This design was run with modified .lib files in place of the original ASAP7 PDK's. Gate delays, capacitances and power were changed (see the excerpt below), so these are not the results of the original ASAP7. The PDK's .lef, .gds and wire RC files are unchanged.

[src/rtl/prog_clk_divider.sv]
// Multi-channel programmable clock divider with a single shared config slot, applied glitch-free at the channel wrap.
// Latency: clk_out/tick are registered one cycle behind the channel count; config lands at the target channel's wrap edge.
// Backpressure: cfg_ready is low while a config waits in the slot; requests are ignored until the slot drains.
module prog_clk_divider #(
    parameter int WIDTH       = 10,
    parameter int CHANNELS    = 2,
    parameter int DEFAULT_DIV = 1000
) (
    input  logic                                              clk,
    input  logic                                              rst_n,
    input  logic                                              enable,
    input  logic                                              sync,
    input  logic                                              cfg_valid,
    output logic                                              cfg_ready,
    input  logic [((CHANNELS > 1) ? $clog2(CHANNELS) : 1)-1:0] cfg_ch,
    input  logic [WIDTH-1:0]                                  cfg_div,
    input  logic [WIDTH-1:0]                                  cfg_duty,
    output logic [CHANNELS-1:0]                               clk_out,
    output logic [CHANNELS-1:0]                               tick
);

    localparam int CW = (CHANNELS > 1) ? $clog2(CHANNELS) : 1;
    localparam logic [WIDTH-1:0] RST_DIV  = WIDTH'(DEFAULT_DIV);
    localparam logic [WIDTH-1:0] RST_DUTY = WIDTH'(DEFAULT_DIV / 2);

    logic                pending;
    logic [CW-1:0]       sh_ch;
    logic [WIDTH-1:0]    sh_div;
    logic [WIDTH-1:0]    sh_duty;
    logic [CHANNELS-1:0] apply;
    logic                ch_ok;

    assign cfg_ready = ~pending;
    assign ch_ok     = (32'(cfg_ch) < 32'(CHANNELS));

    // Out-of-range channel requests complete the handshake but never occupy the slot.
    always_ff @(posedge clk or negedge rst_n) begin
        if (!rst_n) begin
            pending <= 1'b0;
            sh_ch   <= '0;
            sh_div  <= '0;
            sh_duty <= '0;
        end else if (pending) begin
            if (|apply) begin
                pending <= 1'b0;
            end
        end else if (cfg_valid && ch_ok) begin
            pending <= 1'b1;
            sh_ch   <= cfg_ch;
            sh_div  <= cfg_div;
            sh_duty <= cfg_duty;
        end
    end

    for (genvar i = 0; i < CHANNELS; i++) begin : g_ch
        logic [WIDTH-1:0] count;
        logic [WIDTH-1:0] div;
        logic [WIDTH-1:0] duty;
        logic             out_q;
        logic             tick_q;
        logic             running;
        logic             last;
        logic             hit;

        assign running = enable && (div != '0);
        assign last    = running && (count == div - 1'b1);
        // A stopped or frozen channel has no wrap to wait for, so it takes the slot on the next edge.
        assign hit      = pending && (sh_ch == CW'(i)) && (last || sync || !running);
        assign apply[i] = hit;

        always_ff @(posedge clk or negedge rst_n) begin
            if (!rst_n) begin
                count  <= '0;
                div    <= RST_DIV;
                duty   <= RST_DUTY;
                out_q  <= 1'b0;
                tick_q <= 1'b0;
            end else begin
                if (hit) begin
                    div   <= sh_div;
                    duty  <= sh_duty;
                    count <= '0;
                end else if (sync || last) begin
                    count <= '0;
                end else if (running) begin
                    count <= count + 1'b1;
                end
                tick_q <= last;
                if (enable) begin
                    out_q <= running && (count < duty);
                end
            end
        end

        assign clk_out[i] = out_q;
        assign tick[i]    = tick_q;
    end

endmodule

[config.mk]
export PLATFORM = asap7
export DESIGN_NAME = prog_clk_divider
export DESIGN_NICKNAME = d
export VERILOG_FILES = /design/src/rtl/prog_clk_divider.sv
export SDC_FILE = /design/constraint.sdc
export NUM_CORES = 1
export LEC_CHECK = 0
export ABC_AREA = 1
export BUFFER_PORTS_ARGS = -buffer_cell BUFx3_ASAP7_75t_R
export CAP_MARGIN = 25
export CORE_UTILIZATION = 41
export CORNER = TC
export CTS_BUF_LIST = BUFx8_ASAP7_75t_R
export DETAILED_ROUTE_END_ITERATION = 16
export PLACE_DENSITY = 0.69
export SETUP_SLACK_MARGIN = 30.0
export SYNTH_ARGS = -nofsm -noshare
export SYNTH_HDL_FRONTEND = slang
export SYNTH_SLANG_ARGS = --single-unit
export TC_NLDM_LIB_FILES = /design/modified/asap7sc7p5t_AO_RVT_TT_nldm_211120.lib /design/modified/asap7sc7p5t_INVBUF_RVT_TT_nldm_220122.lib /design/modified/asap7sc7p5t_OA_RVT_TT_nldm_211120.lib /design/modified/asap7sc7p5t_SIMPLE_RVT_TT_nldm_211120.lib /design/modified/asap7sc7p5t_SEQ_RVT_TT_nldm_220123.lib
[constraint.sdc]
# times in ps, capacitances in fF
create_clock -name clk -period 450 [get_ports clk]
set_input_delay 112.5 -clock clk [delete_from_list [all_inputs] [get_ports clk]]
set_output_delay 112.5 -clock clk [all_outputs]
set_load 0.5 [all_outputs]
[asap7_excerpts/config.mk]
# Some lines of asap7/config.mk
# The design's config.mk overrides what is set with ?=.
export DONT_USE_CELLS          = *x1p*_ASAP7* *xp*_ASAP7*
export DONT_USE_CELLS          += SDF* ICG*
export IO_PLACER_H             ?= M4
export IO_PLACER_V             ?= M5
export MIN_ROUTING_LAYER       ?= M2
export MIN_CLK_ROUTING_LAYER   ?= M4
export MAX_ROUTING_LAYER       ?= M7
[asap7_excerpts/tech.lef]
# Some lines of asap7/lef/asap7_tech_1x_201209.lef
LAYER M2
  TYPE ROUTING ;
  DIRECTION HORIZONTAL ;
  WIDTH 0.018 ;
  PITCH 0.045 0.036 ;
END M2
LAYER M3
  TYPE ROUTING ;
  DIRECTION VERTICAL ;
  PITCH 0.036 ;
  WIDTH 0.018 ;
END M3
LAYER M4
  TYPE ROUTING ;
  DIRECTION HORIZONTAL ;
  PITCH 0.048 ;
  WIDTH 0.024 ;
END M4
LAYER M5
  TYPE ROUTING ;
  DIRECTION VERTICAL ;
  PITCH 0.048 ;
  WIDTH 0.024 ;
END M5
LAYER M6
  TYPE ROUTING ;
  DIRECTION HORIZONTAL ;
  PITCH 0.064 ;
  WIDTH 0.032 ;
END M6
LAYER M7
  TYPE ROUTING ;
  DIRECTION VERTICAL ;
  PITCH 0.064 ;
  WIDTH 0.032 ;
  TYPE ROUTING ;
  DIRECTION VERTICAL ;
END M7
# Some lines of asap7/lef/asap7sc7p5t_28_R_1x_220121a.lef
SITE asap7sc7p5t
  CLASS CORE ;
  SIZE 0.054 BY 0.270 ;
END asap7sc7p5t
[asap7_excerpts/setRC.tcl]
# Some lines of asap7/setRC.tcl
# Resistance in kohm and capacitance in fF, per um of wire. Final timing uses extracted values instead.
set_layer_rc -layer M2 -resistance 4.62311E-02 -capacitance 1.84542E-01
set_layer_rc -layer M3 -resistance 3.63251E-02 -capacitance 1.53955E-01
set_layer_rc -layer M4 -resistance 2.03083E-02 -capacitance 1.89434E-01
set_layer_rc -layer M5 -resistance 1.93005E-02 -capacitance 1.71593E-01
set_layer_rc -layer M6 -resistance 1.18619E-02 -capacitance 1.76146E-01
set_layer_rc -layer M7 -resistance 1.25311E-02 -capacitance 1.47030E-01
set_wire_rc -signal -resistance 3.23151E-02 -capacitance 1.73323E-01
set_wire_rc -clock -resistance 5.13971E-02 -capacitance 1.44549E-01
[asap7_excerpts/modified/cells.lib]
/* Modified .lib (not the original ASAP7 values) */
/* An excerpt, not the whole library; the values are the modified ones that the flow read. Cells:
   for some kinds of gate, the type with the most instances after synthesis of run 1. It also covers
   part of the worst setup path after layout of run 1. Some of that path's arcs have their delay
   table, with only the index points near the path's slews and loads. Further tables are examples,
   with their first few index points only. All files have the units and conditions of the first.
   Other cells, attributes and tables are omitted. */
/* /design/modified/asap7sc7p5t_AO_RVT_TT_nldm_211120.lib (modified) */
library (asap7sc7p5t_AO_RVT_TT_nldm_211120) {
  delay_model : table_lookup;
  capacitive_load_unit (1,ff);
  leakage_power_unit : "1pW";
  time_unit : "1ps";
  voltage_unit : "1V";
  nom_voltage : 0.7;
  lu_table_template (delay_template_7x7_x1) {
    variable_1 : input_net_transition;
    variable_2 : total_output_net_capacitance;
  }
  cell (AO21x1_ASAP7_75t_R) {
    area : 0.08748;
    leakage_power () {
      value : 65.5198;
    }
    pin (Y) {
      direction : output;
      function : "(A1 * A2) + (B)";
      timing () {
        related_pin : "A1";
        timing_sense : positive_unate;
        timing_type : combinational;
        cell_rise (delay_template_7x7_x1) {
          index_1 ("5, 10");
          index_2 ("0.72, 1.44, 2.88");
          values ( \
            "14.9774, 17.917, 23.2587", \
            "15.9726, 18.9108, 24.2476" \
          );
        }
      }
    }
    pin (A1) {
      direction : input;
      capacitance : 0.644989;
    }
    pin (A2) {
      direction : input;
      capacitance : 0.661223;
    }
    pin (B) {
      direction : input;
      capacitance : 0.662055;
    }
  }
}
/* /design/modified/asap7sc7p5t_INVBUF_RVT_TT_nldm_220122.lib (modified) */
library (asap7sc7p5t_INVBUF_RVT_TT_nldm_211120) {
  lu_table_template (delay_template_7x7_x1) {
    variable_1 : input_net_transition;
    variable_2 : total_output_net_capacitance;
  }
  cell (BUFx2_ASAP7_75t_R) {
    area : 0.0729;
    leakage_power () {
      value : 95.4982;
    }
    pin (Y) {
      direction : output;
      function : "A";
    }
    pin (A) {
      direction : input;
      capacitance : 0.635792;
    }
  }
  cell (BUFx3_ASAP7_75t_R) {
    area : 0.08748;
    pin (Y) {
      direction : output;
      function : "A";
      timing () {
        related_pin : "A";
        timing_sense : positive_unate;
        timing_type : combinational;
        cell_rise (delay_template_7x7_x1) {
          index_1 ("20, 40");
          index_2 ("46.08, 92.16");
          values ( \
            "77.4439, 135.954", \
            "82.5362, 141.076" \
          );
        }
      }
    }
    pin (A) {
      direction : input;
      capacitance : 0.749212;
    }
  }
  cell (INVx1_ASAP7_75t_R) {
    area : 0.04374;
    leakage_power () {
      value : 37.3459;
    }
    pin (Y) {
      direction : output;
      function : "!A";
      timing () {
        related_pin : "A";
        timing_sense : negative_unate;
        timing_type : combinational;
        cell_rise (delay_template_7x7_x1) {
          index_1 ("5, 10, 20");
          index_2 ("1.44, 2.88");
          values ( \
            "6.49523, 10.2798", \
            "7.66649, 11.4265", \
            "10.0773, 13.9686" \
          );
        }
      }
    }
    pin (A) {
      direction : input;
      capacitance : 0.545537;
    }
  }
}
/* /design/modified/asap7sc7p5t_OA_RVT_TT_nldm_211120.lib (modified) */
library (asap7sc7p5t_OA_RVT_TT_nldm_211120) {
  lu_table_template (delay_template_7x7_x1) {
    variable_1 : input_net_transition;
    variable_2 : total_output_net_capacitance;
  }
  cell (OA21x2_ASAP7_75t_R) {
    area : 0.10206;
    pin (Y) {
      direction : output;
      function : "(A1 * B) + (A2 * B)";
      timing () {
        related_pin : "A1";
        timing_sense : positive_unate;
        timing_type : combinational;
        cell_rise (delay_template_7x7_x1) {
          index_1 ("20, 40");
          index_2 ("2.88, 5.76, 11.52");
          values ( \
            "26.8198, 32.6317, 43.3481", \
            "31.9578, 37.7541, 48.5283" \
          );
        }
      }
    }
    pin (A1) {
      direction : input;
      capacitance : 0.73773;
    }
    pin (A2) {
      direction : input;
      capacitance : 0.777905;
    }
    pin (B) {
      direction : input;
      capacitance : 0.76163;
    }
  }
  cell (OAI21x1_ASAP7_75t_R) {
    area : 0.11664;
    leakage_power () {
      value : 79.8484;
    }
    pin (Y) {
      direction : output;
      function : "(!A1 * !A2) + (!B)";
    }
    pin (A1) {
      direction : input;
      capacitance : 1.47949;
    }
    pin (A2) {
      direction : input;
      capacitance : 1.26682;
    }
    pin (B) {
      direction : input;
      capacitance : 1.66342;
    }
  }
}
/* /design/modified/asap7sc7p5t_SIMPLE_RVT_TT_nldm_211120.lib (modified) */
library (asap7sc7p5t_SIMPLE_RVT_TT_nldm_211120) {
  lu_table_template (delay_template_7x7_x1) {
    variable_1 : input_net_transition;
    variable_2 : total_output_net_capacitance;
  }
  power_lut_template (power_template_7x7_x1) {
    variable_1 : input_transition_time;
    variable_2 : total_output_net_capacitance;
  }
  cell (AND2x2_ASAP7_75t_R) {
    area : 0.08748;
    pin (Y) {
      direction : output;
      function : "(A * B)";
      timing () {
        related_pin : "B";
        timing_sense : positive_unate;
        timing_type : combinational;
        cell_fall (delay_template_7x7_x1) {
          index_1 ("10, 20, 40, 80");
          index_2 ("2.88, 5.76");
          values ( \
            "18.8095, 22.9926", \
            "21.6965, 25.8911", \
            "26.8847, 31.0664", \
            "34.238, 38.6611" \
          );
        }
      }
    }
    pin (A) {
      direction : input;
      capacitance : 0.425327;
    }
    pin (B) {
      direction : input;
      capacitance : 0.463163;
    }
  }
  cell (AND3x1_ASAP7_75t_R) {
    area : 0.08748;
    leakage_power () {
      value : 73.5548;
    }
    pin (Y) {
      direction : output;
      function : "(A * B * C)";
    }
    pin (A) {
      direction : input;
      capacitance : 0.518984;
    }
    pin (B) {
      direction : input;
      capacitance : 0.486653;
    }
    pin (C) {
      direction : input;
      capacitance : 0.486015;
    }
  }
  cell (NAND2x1_ASAP7_75t_R) {
    area : 0.08748;
    leakage_power () {
      value : 95.7973;
    }
    pin (Y) {
      direction : output;
      function : "(!A) + (!B)";
      internal_power () {
        related_pin : "B";
        rise_power (power_template_7x7_x1) {
          index_1 ("5, 10, 20");
          index_2 ("0.72, 1.44, 2.88");
          values ( \
            "0.306354, 0.318541, 0.328411", \
            "0.294302, 0.30385, 0.314894", \
            "0.282379, 0.289644, 0.300649" \
          );
        }
      }
    }
    pin (A) {
      direction : input;
      capacitance : 1.16842;
    }
    pin (B) {
      direction : input;
      capacitance : 1.16859;
    }
  }
  cell (NAND3x1_ASAP7_75t_R) {
    area : 0.16038;
    pin (Y) {
      direction : output;
      function : "(!A) + (!B) + (!C)";
      timing () {
        related_pin : "A";
        timing_sense : negative_unate;
        timing_type : combinational;
        cell_fall (delay_template_7x7_x1) {
          index_1 ("160, 320");
          index_2 ("0.72, 1.44");
          values ( \
            "13.7238, 19.0484", \
            "14.4436, 21.5468" \
          );
        }
      }
    }
    pin (A) {
      direction : input;
      capacitance : 1.52642;
    }
    pin (B) {
      direction : input;
      capacitance : 1.48719;
    }
    pin (C) {
      direction : input;
      capacitance : 1.42544;
    }
  }
  cell (NOR2x1_ASAP7_75t_R) {
    area : 0.08748;
    leakage_power () {
      value : 45.9552;
    }
    pin (Y) {
      direction : output;
      function : "(!A * !B)";
      timing () {
        related_pin : "A";
        timing_sense : negative_unate;
        timing_type : combinational;
        cell_rise (delay_template_7x7_x1) {
          index_1 ("5, 10, 20");
          index_2 ("0.72, 1.44");
          values ( \
            "11.1104, 14.469", \
            "12.9104, 16.2955", \
            "15.7682, 19.535" \
          );
        }
      }
    }
    pin (A) {
      direction : input;
      capacitance : 0.901224;
    }
    pin (B) {
      direction : input;
      capacitance : 0.915462;
    }
  }
  cell (OR3x1_ASAP7_75t_R) {
    area : 0.08748;
    leakage_power () {
      value : 101.75;
    }
    pin (Y) {
      direction : output;
      function : "(A) + (B) + (C)";
      timing () {
        related_pin : "A";
        timing_sense : positive_unate;
        timing_type : combinational;
        cell_rise (delay_template_7x7_x1) {
          index_1 ("5, 10");
          index_2 ("0.72, 1.44, 2.88");
          values ( \
            "13.5708, 16.6923, 22.6243", \
            "15.28, 18.3956, 24.337" \
          );
        }
      }
    }
    pin (A) {
      direction : input;
      capacitance : 0.632915;
    }
    pin (B) {
      direction : input;
      capacitance : 0.591776;
    }
    pin (C) {
      direction : input;
      capacitance : 0.592082;
    }
  }
  cell (TIEHIx1_ASAP7_75t_R) {
    area : 0.04374;
    leakage_power () {
      value : 0.447185;
    }
    pin (H) {
      direction : output;
      function : "1";
    }
  }
  cell (XOR2x2_ASAP7_75t_R) {
    area : 0.16038;
    leakage_power () {
      value : 148.363;
    }
    pin (Y) {
      direction : output;
      function : "(A * !B) + (!A * B)";
      timing () {
        related_pin : "A";
        timing_sense : positive_unate;
        timing_type : combinational;
        when : "!B";
        cell_rise (delay_template_7x7_x1) {
          index_1 ("5, 10");
          index_2 ("1.44, 2.88, 5.76");
          values ( \
            "18.5898, 21.7426, 27.1459", \
            "19.5633, 22.7139, 28.1172" \
          );
        }
      }
      internal_power () {
        related_pin : "B";
        when : "!A";
        rise_power (power_template_7x7_x1) {
          index_1 ("5, 10, 20");
          index_2 ("1.44, 2.88, 5.76");
          values ( \
            "0.275302, 0.283912, 0.294918", \
            "0.271406, 0.280491, 0.29165", \
            "0.267531, 0.27562, 0.2821" \
          );
        }
      }
    }
    pin (A) {
      direction : input;
      capacitance : 1.05896;
    }
    pin (B) {
      direction : input;
      capacitance : 1.11784;
    }
  }
}
/* /design/modified/asap7sc7p5t_SEQ_RVT_TT_nldm_220123.lib (modified) */
library (asap7sc7p5t_SEQ_RVT_TT_nldm_220123) {
  lu_table_template (delay_template_7x7) {
    variable_1 : input_net_transition;
    variable_2 : total_output_net_capacitance;
  }
  power_lut_template (passive_power_template_7x1) {
    variable_1 : input_transition_time;
  }
  cell (DFFASRHQNx1_ASAP7_75t_R) {
    area : 0.37908;
    leakage_power () {
      value : 161.591;
    }
    pin (QN) {
      direction : output;
      function : "IQN";
      timing () {
        related_pin : "CLK";
        timing_sense : non_unate;
        timing_type : rising_edge;
        cell_fall (delay_template_7x7) {
          index_1 ("10, 20, 40");
          index_2 ("2.88, 5.76");
          values ( \
            "42.7461, 51.0722", \
            "44.8298, 53.1574", \
            "48.3438, 56.6738" \
          );
        }
      }
    }
    pin (CLK) {
      direction : input;
      capacitance : 0.546221;
      internal_power () {
        when : "(!D * !RESETN * !SETN * !QN)";
        rise_power (passive_power_template_7x1) {
          index_1 ("5, 10");
          values ( \
            "0.328427, 0.324853" \
          );
        }
      }
    }
    pin (D) {
      direction : input;
      capacitance : 0.662781;
    }
    pin (RESETN) {
      direction : input;
      capacitance : 0.872952;
    }
    pin (SETN) {
      direction : input;
      capacitance : 1.27375;
    }
    ff (IQN,IQNN) {
      clear : "!SETN";
      clocked_on : "CLK";
      next_state : "!D";
      preset : "!RESETN";
    }
  }
}
(results with the modified .lib)
# Word-level counts from Yosys, hierarchy flattened
# Index checks and enable logic that the tools add are counted.
# classes
reduce_logical	22
bitwise	2
div	0
n_mul	0
mux	9
shift	0
eq_ne	2
add_sub_neg	4
order_cmp	2
# op_table
cell	n
two-way mux 10 bit	6
adder 10 x 1 -> 10 bit, second input constant	2
equality test 10 bit	2
less-than comparator 10 bit	2
nonzero test 10 bit	2
subtractor 10 x 1 -> 10 bit, second input constant	2
logical AND 1 bit	10
nonzero test 3 bit	2
logical OR 1 bit	4
two-way mux 1 bit	3
logical NOT 1 bit	2
NOT 1 bit	2
AND reduction 2 bit	1
OR reduction 2 bit	1
# word_totals
output_inout_bits	5
latch_bits	0
inputBits	26
ff_bits	86
ramBits	0
n_memories	0
rom_bits	0

# Logic depth before layout (Yosys ltp)
# Gate-level depths: netlist of run 1.
# depth
ltp_word	9
mapped_depth	15

# Least setup slack after synthesis of run 1
# OpenSTA, ideal clock, no wires.
# synth_timing
path_type	register -> register
startpoint	register g_ch[1].div[1]
endpoint	register g_ch[1].div[0]
t_required_ps	434.6
n_path_buf	2
arrival_time_ps	270.4
path_stages_with_launch	15
setup_time_ps	15.4
path_slack_ps	164.2
path_cell_list	DFFASRHQNx1 BUFx3 NAND2x1 INVx2 NAND2x2 NOR2x2 NAND2x1 NAND2x1 XOR2x2 NAND3x1 OAI21x1 OAI21x1 BUFx3 NAND2x1 OAI21x1
# synth_between
elab_chain_cells	6
# synth_lines
element	line_no	source
from (decl)	57	logic [WIDTH-1:0] div;
from (signal assigned)	80	div <= sh_div;
subtractor 10 x 1 -> 10 bit or nonzero test 10 bit (tied branches)	66, 65	
equality test 10 bit or logical AND 1 bit (tied branches)	66, 65	
logical AND 1 bit	66	assign last = running && (count == div - 1'b1);
logical OR 1 bit	68	assign hit = pending && (sh_ch == CW'(i)) && (last || sync || !running);
logical OR 1 bit (*)	68	
logical AND 1 bit (*)	68	
# Mark *: on every way between the ends. The rest lies on a longest branch, timed or not.
# A chain may end at the register's enable or synchronous reset.

# Worst setup path in the final report of run 1
# layout_timing
startpoint	register g_ch[0].div[1]
endpoint	register g_ch[0].duty[6]
# layout_between
elab_chain_cells	6
# layout_lines
element	line_no	source
from (decl)	57	
from (signal assigned)	80	
subtractor 10 x 1 -> 10 bit or nonzero test 10 bit (tied branches)	66, 65	
equality test 10 bit or logical AND 1 bit (tied branches)	66, 65	
logical AND 1 bit	66	
logical OR 1 bit	68	
logical OR 1 bit (*)	68	
logical AND 1 bit (*)	68	
to (signal assigned)	81	duty <= sh_duty;
to (decl)	58	logic [WIDTH-1:0] duty;
# Marked as above.

# The excerpt's cells in the synthesized netlist of run 1
# synth_cell_usage
cell	n	area_um2
NAND2x1	103	9.010
INVx1	102	4.461
DFFASRHQNx1	86	32.601
NAND3x1	37	5.934
AND3x1	36	3.149
XOR2x2	33	5.293
AO21x1	33	2.887
OAI21x1	30	3.499
AND2x2	24	2.100
BUFx2	16	1.166
BUFx3	10	0.875
NOR2x1	9	0.787
OA21x2	3	0.306
OR3x1	1	0.087
TIEHIx1	1	0.044
types not in the excerpt (15)	61	8.340
total	585	80.540

# Cell delays on the worst setup path of the routed design of run 1
# Extracted parasitics: loads include the wires, and delays are computed at the effective capacitance, not at the whole load.
# layout_launch
path_type	register -> register
launch_clk_at_ps	54.3
# layout_path_arcs
cell	pins	edges	input_wire_delay_ps	input_transition_ps	load_cap_fF	cell_delay_ps	out_arrival_ps
DFFASRHQNx1	CLK->QN	rise->fall	0.0	18.1	3.21	45.2	99.5
AND2x2	B->Y	fall->fall	0.4	25.6	5.09	25.8	125.7
AND2x2	A->Y	fall->fall	1.2	18.9	1.59	20.0	146.9
AND2x2	A->Y	fall->fall	0.0	8.3	4.84	21.9	168.8
NAND2x1	B->Y	fall->rise	0.4	17.5	2.34	14.7	184.0
OA21x2	A1->Y	rise->rise	0.4	22.0	7.02	35.0	219.4
NAND3x1	B->Y	rise->fall	1.1	34.2	1.62	12.9	233.3
INVx1	A->Y	fall->rise	0.2	17.1	1.48	9.4	242.9
NAND3x1	C->Y	rise->fall	0.1	11.6	1.64	9.9	253.0
NAND3x1	A->Y	fall->rise	0.1	12.3	2.01	13.4	266.6
BUFx3	A->Y	rise->rise	0.1	24.6	50.34	64.0	330.6
NAND3x1	A->Y	rise->fall	39.3	199.6	1.32	18.6	388.6
NAND2x1	A->Y	fall->rise	0.1	30.7	0.81	14.6	403.2
# layout_capture
arrival_time_ps	403.3
t_required_ps	492.4
path_slack_ps	89.1

(results with the modified .lib)
==> results of run 1 <==
cell usage after synthesis, types with 10 or more instances:
cell / count / area [um^2]
NAND2x1: 103 / 9.010
INVx1: 102 / 4.461
DFFASRHQNx1: 86 / 32.60
NAND3x1: 37 / 5.934
AND3x1: 36 / 3.149
AO21x1: 33 / 2.887
XOR2x2: 33 / 5.293
OAI21x1: 30 / 3.499
AND2x2: 24 / 2.100
OAI22x1: 18 / 2.624
BUFx2: 16 / 1.166
BUFx3: 10 / 0.8748
critical path, delay by kind of cell (launching register included):
family	cells	cell delay, ps
AO/OA/AOI/OAI	1	35
flip-flops	1	45
buffers and inverters	2	73
AND/OR/NAND/NOR	9	152
flip-flops by register name (all words and copies together) (netlist names):
register and count:
sh_ch 1, pending 1, sh_duty 10, g_ch.out_q 2
g_ch.tick_q 2, g_ch.div 20, g_ch.count 20, sh_div 10
g_ch.duty 20
metrics by stage:
stage	power, mW	setup WS (ps)	area, um^2	utilization	std cells
finish	1.440	89.09	90.56	0.4702	798
floorplan	1.177	164.2	84.26	-	670
global placement	1.229	111.9	88.54	0.4598	783
global route	1.486	84.46	90.56	0.4702	798
detailed placement	1.238	106.8	88.54	0.4598	783
CTS	1.443	108.2	90.56	0.4702	798
area by class of cell:
| type | instances | area [um^2] | share of cell area |
|---|---|---|---|
| clock buffer | 9 | 1.575 | 0.01739 |
| clock inverter | 6 | 0.4374 | 0.004830 |
| inverter | 104 | 4.578 | 0.05056 |
| multi-input combinational | 368 | 41.28 | 0.4558 |
| sequential | 86 | 32.60 | 0.3600 |
| tap | 102 | 2.974 | 0.03284 |
| tie | 86 | 3.762 | 0.04154 |
| timing repair buffer | 37 | 3.353 | 0.03703 |
worst min-delay path by stage:
stage	startpoint	to	slack [ps]	cells after the start
after floorplan	sh_div[0]	g_ch[1].div[0]	37	1
after global placement	sh_duty[9]	g_ch[1].duty[9]	38	1
after detailed placement	sh_duty[9]	g_ch[1].duty[9]	38	1
after CTS	sh_duty[9]	g_ch[1].duty[9]	35	1
after global routing	sh_duty[0]	g_ch[1].duty[0]	38	1
final	sh_div[2]	g_ch[1].div[2]	35	1
power by group through the flow:
stage	Clock [mW]	Combinational (mW)	Sequential, mW
3_5_place_dp	0	0.773	0.465
6_report	0.208	0.774	0.459
5_1_grt	0.216	0.806	0.465
4_1_cts	0.209	0.775	0.460
2_1_floorplan	0	0.729	0.448
3_3_place_gp	0	0.764	0.465
per-layer routing:
metal	wire length (um)	global-route usage	part of all wire	vias up
M1	-	-	-	1991
M2	611	0.1750	0.42	2882
M3	724	0.1395	0.49	221
M4	100	0.01225	0.068	24
M5	31	0.02103	0.021	0
M6	0	0	0	0
M7	0	0	0	-
cells by family (layout without fill, tap and decap cells):
kind of cell / Yosys count / count (layout) / share of synthesized area
XOR/XNOR: 38 / 38 / 0.07585
buffers and inverters: 130 / 156 / 0.08219
AO/OA/AOI/OAI: 111 / 111 / 0.1609
AND/OR/NAND/NOR: 219 / 219 / 0.2757
other: 1 / 86 / 0.0005431
flip-flops: 86 / 86 / 0.4048
==> metrics.txt, run 1 <==
# TYPE chip_impl_metric gauge
chip_impl_info{name="crit_path_frequent_cell",value="NAND3x1"} 1
chip_impl_metric{name="drv.max_cap_violation_count",unit=""} 0
chip_impl_metric{name="fraction_of_final_layout_cells_with_drive_strength_greater_than_1",unit=""} 0.1739
chip_impl_metric{name="design.portCount",unit=""} 31
chip_impl_metric{name="power_report.internal_total",unit="mW"} 0.8672
chip_impl_metric{name="synthesis.yosys.warnings",unit=""} 1
chip_impl_metric{name="std_cell_rows",unit=""} 51
chip_impl_metric{name="worst_hold_slack",unit="ps"} 34.92
chip_impl_metric{name="num-nets-final",unit=""} 718
chip_impl_metric{name="area_growth",unit="%"} 12.44
chip_impl_metric{name="relSlewSlack",unit=""} 0.3724
chip_impl_metric{name="die_area",unit="um^2"} 256.5
chip_impl_metric{name="power.share.combinational",unit=""} 0.537
chip_impl_metric{name="antenna_cells",unit=""} 0
chip_impl_metric{name="vias_per_cell",unit=""} 6.414
chip_impl_metric{name="clk_latency",unit="ps"} 55
chip_impl_metric{name="syn_area_per_cell",unit="um^2"} 0.1377
chip_impl_metric{name="x_dimension_of_the_die",unit="um"} 16.02
chip_impl_metric{name="synth_sequential_area_ratio",unit=""} 0.4048
chip_impl_metric{name="drt_iter0_drc",unit=""} 101
chip_impl_metric{name="cp.arrival",unit="ps"} 403
chip_impl_info{name="worst_setup_path_start_kind",value="flip-flop"} 1
chip_impl_metric{name="globalplace.congestion",unit=""} 0.5688
chip_impl_metric{name="cts_buffers",unit=""} 9
chip_impl_metric{name="die_height",unit="um"} 16.02
chip_impl_info{name="critPathSlowestCell",value="BUFx3"} 1
chip_impl_info{name="mostFrequentLayoutCell",value="INVx1"} 1
chip_impl_info{name="worst_hold_path_type",value="reg -> reg"} 1
chip_impl_metric{name="first_global_vias",unit=""} 4821
chip_impl_metric{name="clock.fmax",unit="MHz"} 2771
chip_impl_metric{name="maximum_level_of_the_cts_h_tree",unit=""} 3
chip_impl_metric{name="route.antenna.remaining_nets",unit=""} 0
chip_impl_metric{name="clock-sinks",unit=""} 86
chip_impl_info{name="cts_root_buf",value="BUFx8"} 1
chip_impl_info{name="outcome",value="finished, final reports clean"} 1
chip_impl_metric{name="post_cts_hold_buffer_count",unit=""} 0
chip_impl_info{name="critical_register_to_register_path_endpoint",value="g_ch[0].duty[6]"} 1
chip_impl_info{name="critPathKind",value="reg -> reg"} 1
chip_impl_info{name="cts_tree",value="built"} 1
chip_impl_metric{name="power_frac_clock",unit=""} 0.144
chip_impl_metric{name="detailroute.via_count",unit=""} 5118
chip_impl_metric{name="post_synth_inst_count",unit=""} 585
chip_impl_metric{name="setup-violations-final",unit=""} 0
chip_impl_metric{name="routed_wl",unit="mm"} 1.468
chip_impl_metric{name="wire_length_of_the_first_global_routing_pass",unit="mm"} 2.393
chip_impl_metric{name="final_min_period_over_clock_period",unit=""} 0.8020
chip_impl_metric{name="overflow",unit=""} 0
chip_impl_info{name="yosys_most_used_dff",value="DFFASRHQNx1"} 1
chip_impl_metric{name="async_reset_ff_frac",unit=""} 1.000
chip_impl_info{name="cp-endpoint",value="g_ch[0].duty[6]"} 1
chip_impl_metric{name="power-per-cell-area",unit="nW/um^2"} 15910
chip_impl_info{name="endpoint_kind",value="flip-flop"} 1
chip_impl_metric{name="synth-seq-cells",unit=""} 86
chip_impl_metric{name="ys_types",unit=""} 30
chip_impl_metric{name="final_slew_viol_count",unit=""} 0
chip_impl_metric{name="cts_resized",unit=""} 0
chip_impl_metric{name="fill_cells",unit=""} 999
chip_impl_metric{name="cp_slowest_stage_delay",unit="ps"} 64
chip_impl_metric{name="worstRegToRegCells",unit=""} 12
chip_impl_metric{name="max-clock-path-buffers",unit=""} 2
chip_impl_metric{name="fin_setup_tns",unit="ps"} 0
chip_impl_info{name="reg2reg_from",value="g_ch[0].div[1]"} 1
chip_impl_metric{name="seq_power_share",unit=""} 0.318
chip_impl_metric{name="critical_path_required",unit="ps"} 492
chip_impl_metric{name="drt_pre_antenna_iters",unit=""} 4
chip_impl_metric{name="grt_max_degree",unit=""} 43
chip_impl_info{name="grt_setup_unrepaired",value="no"} 1
chip_impl_metric{name="regToRegSetupSlack",unit="ps"} 89
chip_impl_metric{name="starting_density",unit=""} 0.4182
chip_impl_metric{name="switchingPower",unit="mW"} 0.5732
chip_impl_metric{name="dp.final_hpwl",unit="mm"} 1.120
chip_impl_metric{name="post_cts.repair.setup_buffers",unit=""} 0
chip_impl_info{name="layout_common_cells",value="104 x INVx1, 103 x NAND2x1, 86 x DFFASRHQNx1, 86 x TIEHIx1, 37 x NAND3x1"} 1
chip_impl_metric{name="number_of_endpoints_with_negative_hold_slack_in_the_final_report",unit=""} 0
chip_impl_info{name="source_of_the_critical_timing_path",value="g_ch[0].div[1]"} 1
chip_impl_metric{name="worst_clock_skew",unit="ps"} 4.013
chip_impl_metric{name="max-vdd-ir-drop",unit="uV"} 4672
chip_impl_metric{name="layout_min_cycle_time",unit="ps"} 360.9
chip_impl_metric{name="sw_frac_of_total",unit=""} 0.3979
chip_impl_metric{name="synthesis.area",unit="um^2"} 80.54
chip_impl_metric{name="place.port_buffers",unit=""} 30
chip_impl_metric{name="core",unit="um^2"} 192.6
chip_impl_metric{name="clkSlewWorstSetupHoldPaths",unit="ps"} 18
chip_impl_metric{name="drc_errors",unit=""} 0
chip_impl_metric{name="tightestPinTransition",unit="ps"} 200.8
chip_impl_metric{name="post_drt_wl_per_cell",unit="um"} 1.840
chip_impl_metric{name="maximum_fanout_encountered_on_the_critical_timing_path",unit=""} 30
chip_impl_metric{name="groute.usage.overall",unit=""} 0.07124
chip_impl_info{name="critical_path.cell_chain",value="AND2x2, AND2x2, AND2x2, NAND2x1, OA21x2, NAND3x1, INVx1, NAND3x1, NAND3x1, BUFx3, NAND3x1, NAND2x1"} 1
chip_impl_metric{name="power_leakage",unit="nW"} 39.95
No activity file was read; power rests on OpenSTA's default activity.
==> inputs of run 2 (changes only) <==
==> constraint.sdc (replaced) <==
# times in ps, capacitances in fF
create_clock -name clk -period 340 [get_ports clk]
set_input_delay 85 -clock clk [delete_from_list [all_inputs] [get_ports clk]]
set_output_delay 85 -clock clk [all_outputs]
set_load 0.5 [all_outputs]
(results with the modified .lib)
==> run 2 against run 1 <==
Against the previous run:
- wire length rose by 3.7%
- power rose by 35%
- die area did not move
- combinational power rose by 37%
- cell count rose by 1.1%
- clock power rose by 33%
- critical path depth rose by 1
- sequential share of layout area fell by 0.53 points
- cell area rose by 1.5%
- clock-buffer cell count did not move
- non-clock buffer count rose by 10
- highest routed layer unchanged
==> metrics.txt, run 2 (same netlist as run 1, synthesis figures left out) <==
# TYPE chip_impl_metric gauge
chip_impl_info{name="worst_hold_path_type",value="reg -> reg"} 1
chip_impl_metric{name="antenna_cells",unit=""} 0
chip_impl_metric{name="die_height",unit="um"} 16.02
chip_impl_metric{name="die_area",unit="um^2"} 256.5
chip_impl_metric{name="x_dimension_of_the_die",unit="um"} 16.02
chip_impl_metric{name="power-per-cell-area",unit="nW/um^2"} 21200
chip_impl_metric{name="detailroute.via_count",unit=""} 5309
chip_impl_metric{name="drv.max_cap_violation_count",unit=""} 0
chip_impl_metric{name="drt_pre_antenna_iters",unit=""} 4
chip_impl_metric{name="relSlewSlack",unit=""} 0.5102
chip_impl_info{name="cts_root_buf",value="BUFx8"} 1
chip_impl_info{name="layout_common_cells",value="102 x INVx1, 101 x NAND2x1, 86 x DFFASRHQNx1, 86 x TIEHIx1, 40 x BUFx3"} 1
chip_impl_metric{name="worst_hold_slack",unit="ps"} 34.55
chip_impl_metric{name="starting_density",unit=""} 0.4182
chip_impl_metric{name="final_slew_viol_count",unit=""} 0
chip_impl_metric{name="worst_clock_skew",unit="ps"} 4.201
chip_impl_metric{name="final_min_period_over_clock_period",unit=""} 0.9124
chip_impl_metric{name="route.antenna.remaining_nets",unit=""} 0
chip_impl_metric{name="std_cell_rows",unit=""} 51
chip_impl_metric{name="drc_errors",unit=""} 0
chip_impl_metric{name="power_leakage",unit="nW"} 41.60
chip_impl_metric{name="groute.usage.overall",unit=""} 0.07288
chip_impl_metric{name="area_growth",unit="%"} 14.10
chip_impl_metric{name="max-clock-path-buffers",unit=""} 2
chip_impl_metric{name="routed_wl",unit="mm"} 1.522
chip_impl_metric{name="layout_min_cycle_time",unit="ps"} 310.2
chip_impl_metric{name="cp.arrival",unit="ps"} 363
chip_impl_metric{name="maximum_fanout_encountered_on_the_critical_timing_path",unit=""} 41
chip_impl_metric{name="wire_length_of_the_first_global_routing_pass",unit="mm"} 2.422
chip_impl_info{name="registers_with_the_most_flip_flops",value="g_ch.count x20, g_ch.div x20, g_ch.duty x20"} 1
chip_impl_metric{name="clock.fmax",unit="MHz"} 3223
chip_impl_metric{name="stdcell_count",unit=""} 807
chip_impl_metric{name="globalplace.congestion",unit=""} 0.5670
chip_impl_metric{name="number_of_endpoints_with_negative_hold_slack_in_the_final_report",unit=""} 0
chip_impl_info{name="critPathKind",value="reg -> reg"} 1
chip_impl_metric{name="post_cts_hold_buffer_count",unit=""} 0
chip_impl_metric{name="grt_max_degree",unit=""} 42
chip_impl_info{name="endpoint_kind",value="flip-flop"} 1
chip_impl_metric{name="setup_ws",unit="ps"} 29.77
chip_impl_metric{name="core",unit="um^2"} 192.6
chip_impl_info{name="outcome",value="finished, final reports clean"} 1
chip_impl_metric{name="placement.setup.worst_slack",unit="ps"} 31.22
chip_impl_metric{name="critical_path_required",unit="ps"} 393
chip_impl_metric{name="tightestPinTransition",unit="ps"} 156.7
chip_impl_metric{name="clk_latency",unit="ps"} 56
chip_impl_metric{name="num-nets-final",unit=""} 728
chip_impl_metric{name="clock-sinks",unit=""} 86
chip_impl_metric{name="place.port_buffers",unit=""} 30
chip_impl_info{name="worst_setup_path_start_kind",value="flip-flop"} 1
chip_impl_metric{name="max-vdd-ir-drop",unit="uV"} 5305
chip_impl_metric{name="fraction_of_final_layout_cells_with_drive_strength_greater_than_1",unit=""} 0.1901
chip_impl_metric{name="placed_cells",unit=""} 784
chip_impl_metric{name="clkSlewWorstSetupHoldPaths",unit="ps"} 18
chip_impl_metric{name="fin_setup_tns",unit="ps"} 0
chip_impl_info{name="mostFrequentLayoutCell",value="INVx1"} 1
chip_impl_metric{name="maximum_level_of_the_cts_h_tree",unit=""} 3
chip_impl_metric{name="first_global_vias",unit=""} 4879
chip_impl_info{name="grt_setup_unrepaired",value="yes"} 1
chip_impl_metric{name="overflow",unit=""} 0
chip_impl_metric{name="drt_iter0_drc",unit=""} 86
chip_impl_metric{name="design.portCount",unit=""} 31
chip_impl_metric{name="cts_buffers",unit=""} 9
chip_impl_info{name="cts_tree",value="built"} 1
chip_impl_metric{name="post_drt_wl_per_cell",unit="um"} 1.886
chip_impl_metric{name="vias_per_cell",unit=""} 6.579
chip_impl_metric{name="dp.final_hpwl",unit="mm"} 1.154
chip_impl_metric{name="setup-violations-final",unit=""} 0
## run 2: cell count changes in the layout (fill, tap and decap cells not counted), sizes merged
| cell | delta |
|---|---|
| INV | -1 |
| BUF | +10 |
## run 2: through the flow
step | power, mW | utilization | area, um^2
after floorplan | 1.558 | - | 84.26
after global placement | 1.634 | 0.4611 | 88.81
after detailed placement | 1.644 | 0.4611 | 88.81
after CTS | 1.917 | 0.4714 | 90.79
after global routing | 2.007 | 0.4772 | 91.90
final | 1.948 | 0.4772 | 91.90
## run 2: area by class of cell
type                       count  area [um^2]
tap                          102        2.974
tie                           86        3.762
clock buffer                   9        1.575
fill                         924        100.7
multi-input combinational    368        41.39
timing repair buffer          47        4.607
sequential                    86        32.60
clock inverter                 5       0.4082
inverter                     104        4.578
## run 2: metal layers
metal	up-vias	wire [um]	track usage	share of wire
M6	0	0	0	0
M4	24	110	0.01784	0.072
M3	248	776	0.1485	0.51
M5	0	25	0.01789	0.016
M7	-	0	0	0
M1	2010	-	-	-
M2	3027	609	0.1701	0.40
## run 2: path summary, 6_finish.rpt
check | from | end | slack, ps | cells past startpoint
setup / recovery | g_ch[1].div[0] | g_ch[1].duty[2] | 30 | 13
hold / removal | sh_div[2] | g_ch[1].div[2] | 35 | 1
setup reg to reg | g_ch[1].div[0] | g_ch[1].duty[2] | 30 | 13
hold reg to reg | sh_div[2] | g_ch[1].div[2] | 35 | 1
max in group asynchronous | rst_n | g_ch[0].duty[7] | 189 | 2
min in group asynchronous | rst_n | g_ch[1].duty[3] | 51 | 1
## run 2: timing repair
action,4_1_cts,5_1_grt
setup buffers,0,7
resized for setup,0,11
setup endpoints to repair,0,37
## run 2: report_power, final
group	internal [mW]	switching [mW]
Sequential	0.499	0.115
Combinational	0.527	0.533
Clock	0.155	0.120
Total	1.18	0.768
## run 2: worst max-delay path, stage by stage, from the launching register on
cell and delay, ps:
DFFASRHQNx1 53, NAND2x1 17, INVx2 10, NAND2x2 18, NOR2x2 22, NAND2x1 13, NAND2x1 9, XOR2x2 29
NAND3x1 10, OAI21x1 16, OAI21x1 13, BUFx12 41, NAND2x1 23, OAI21x1 12
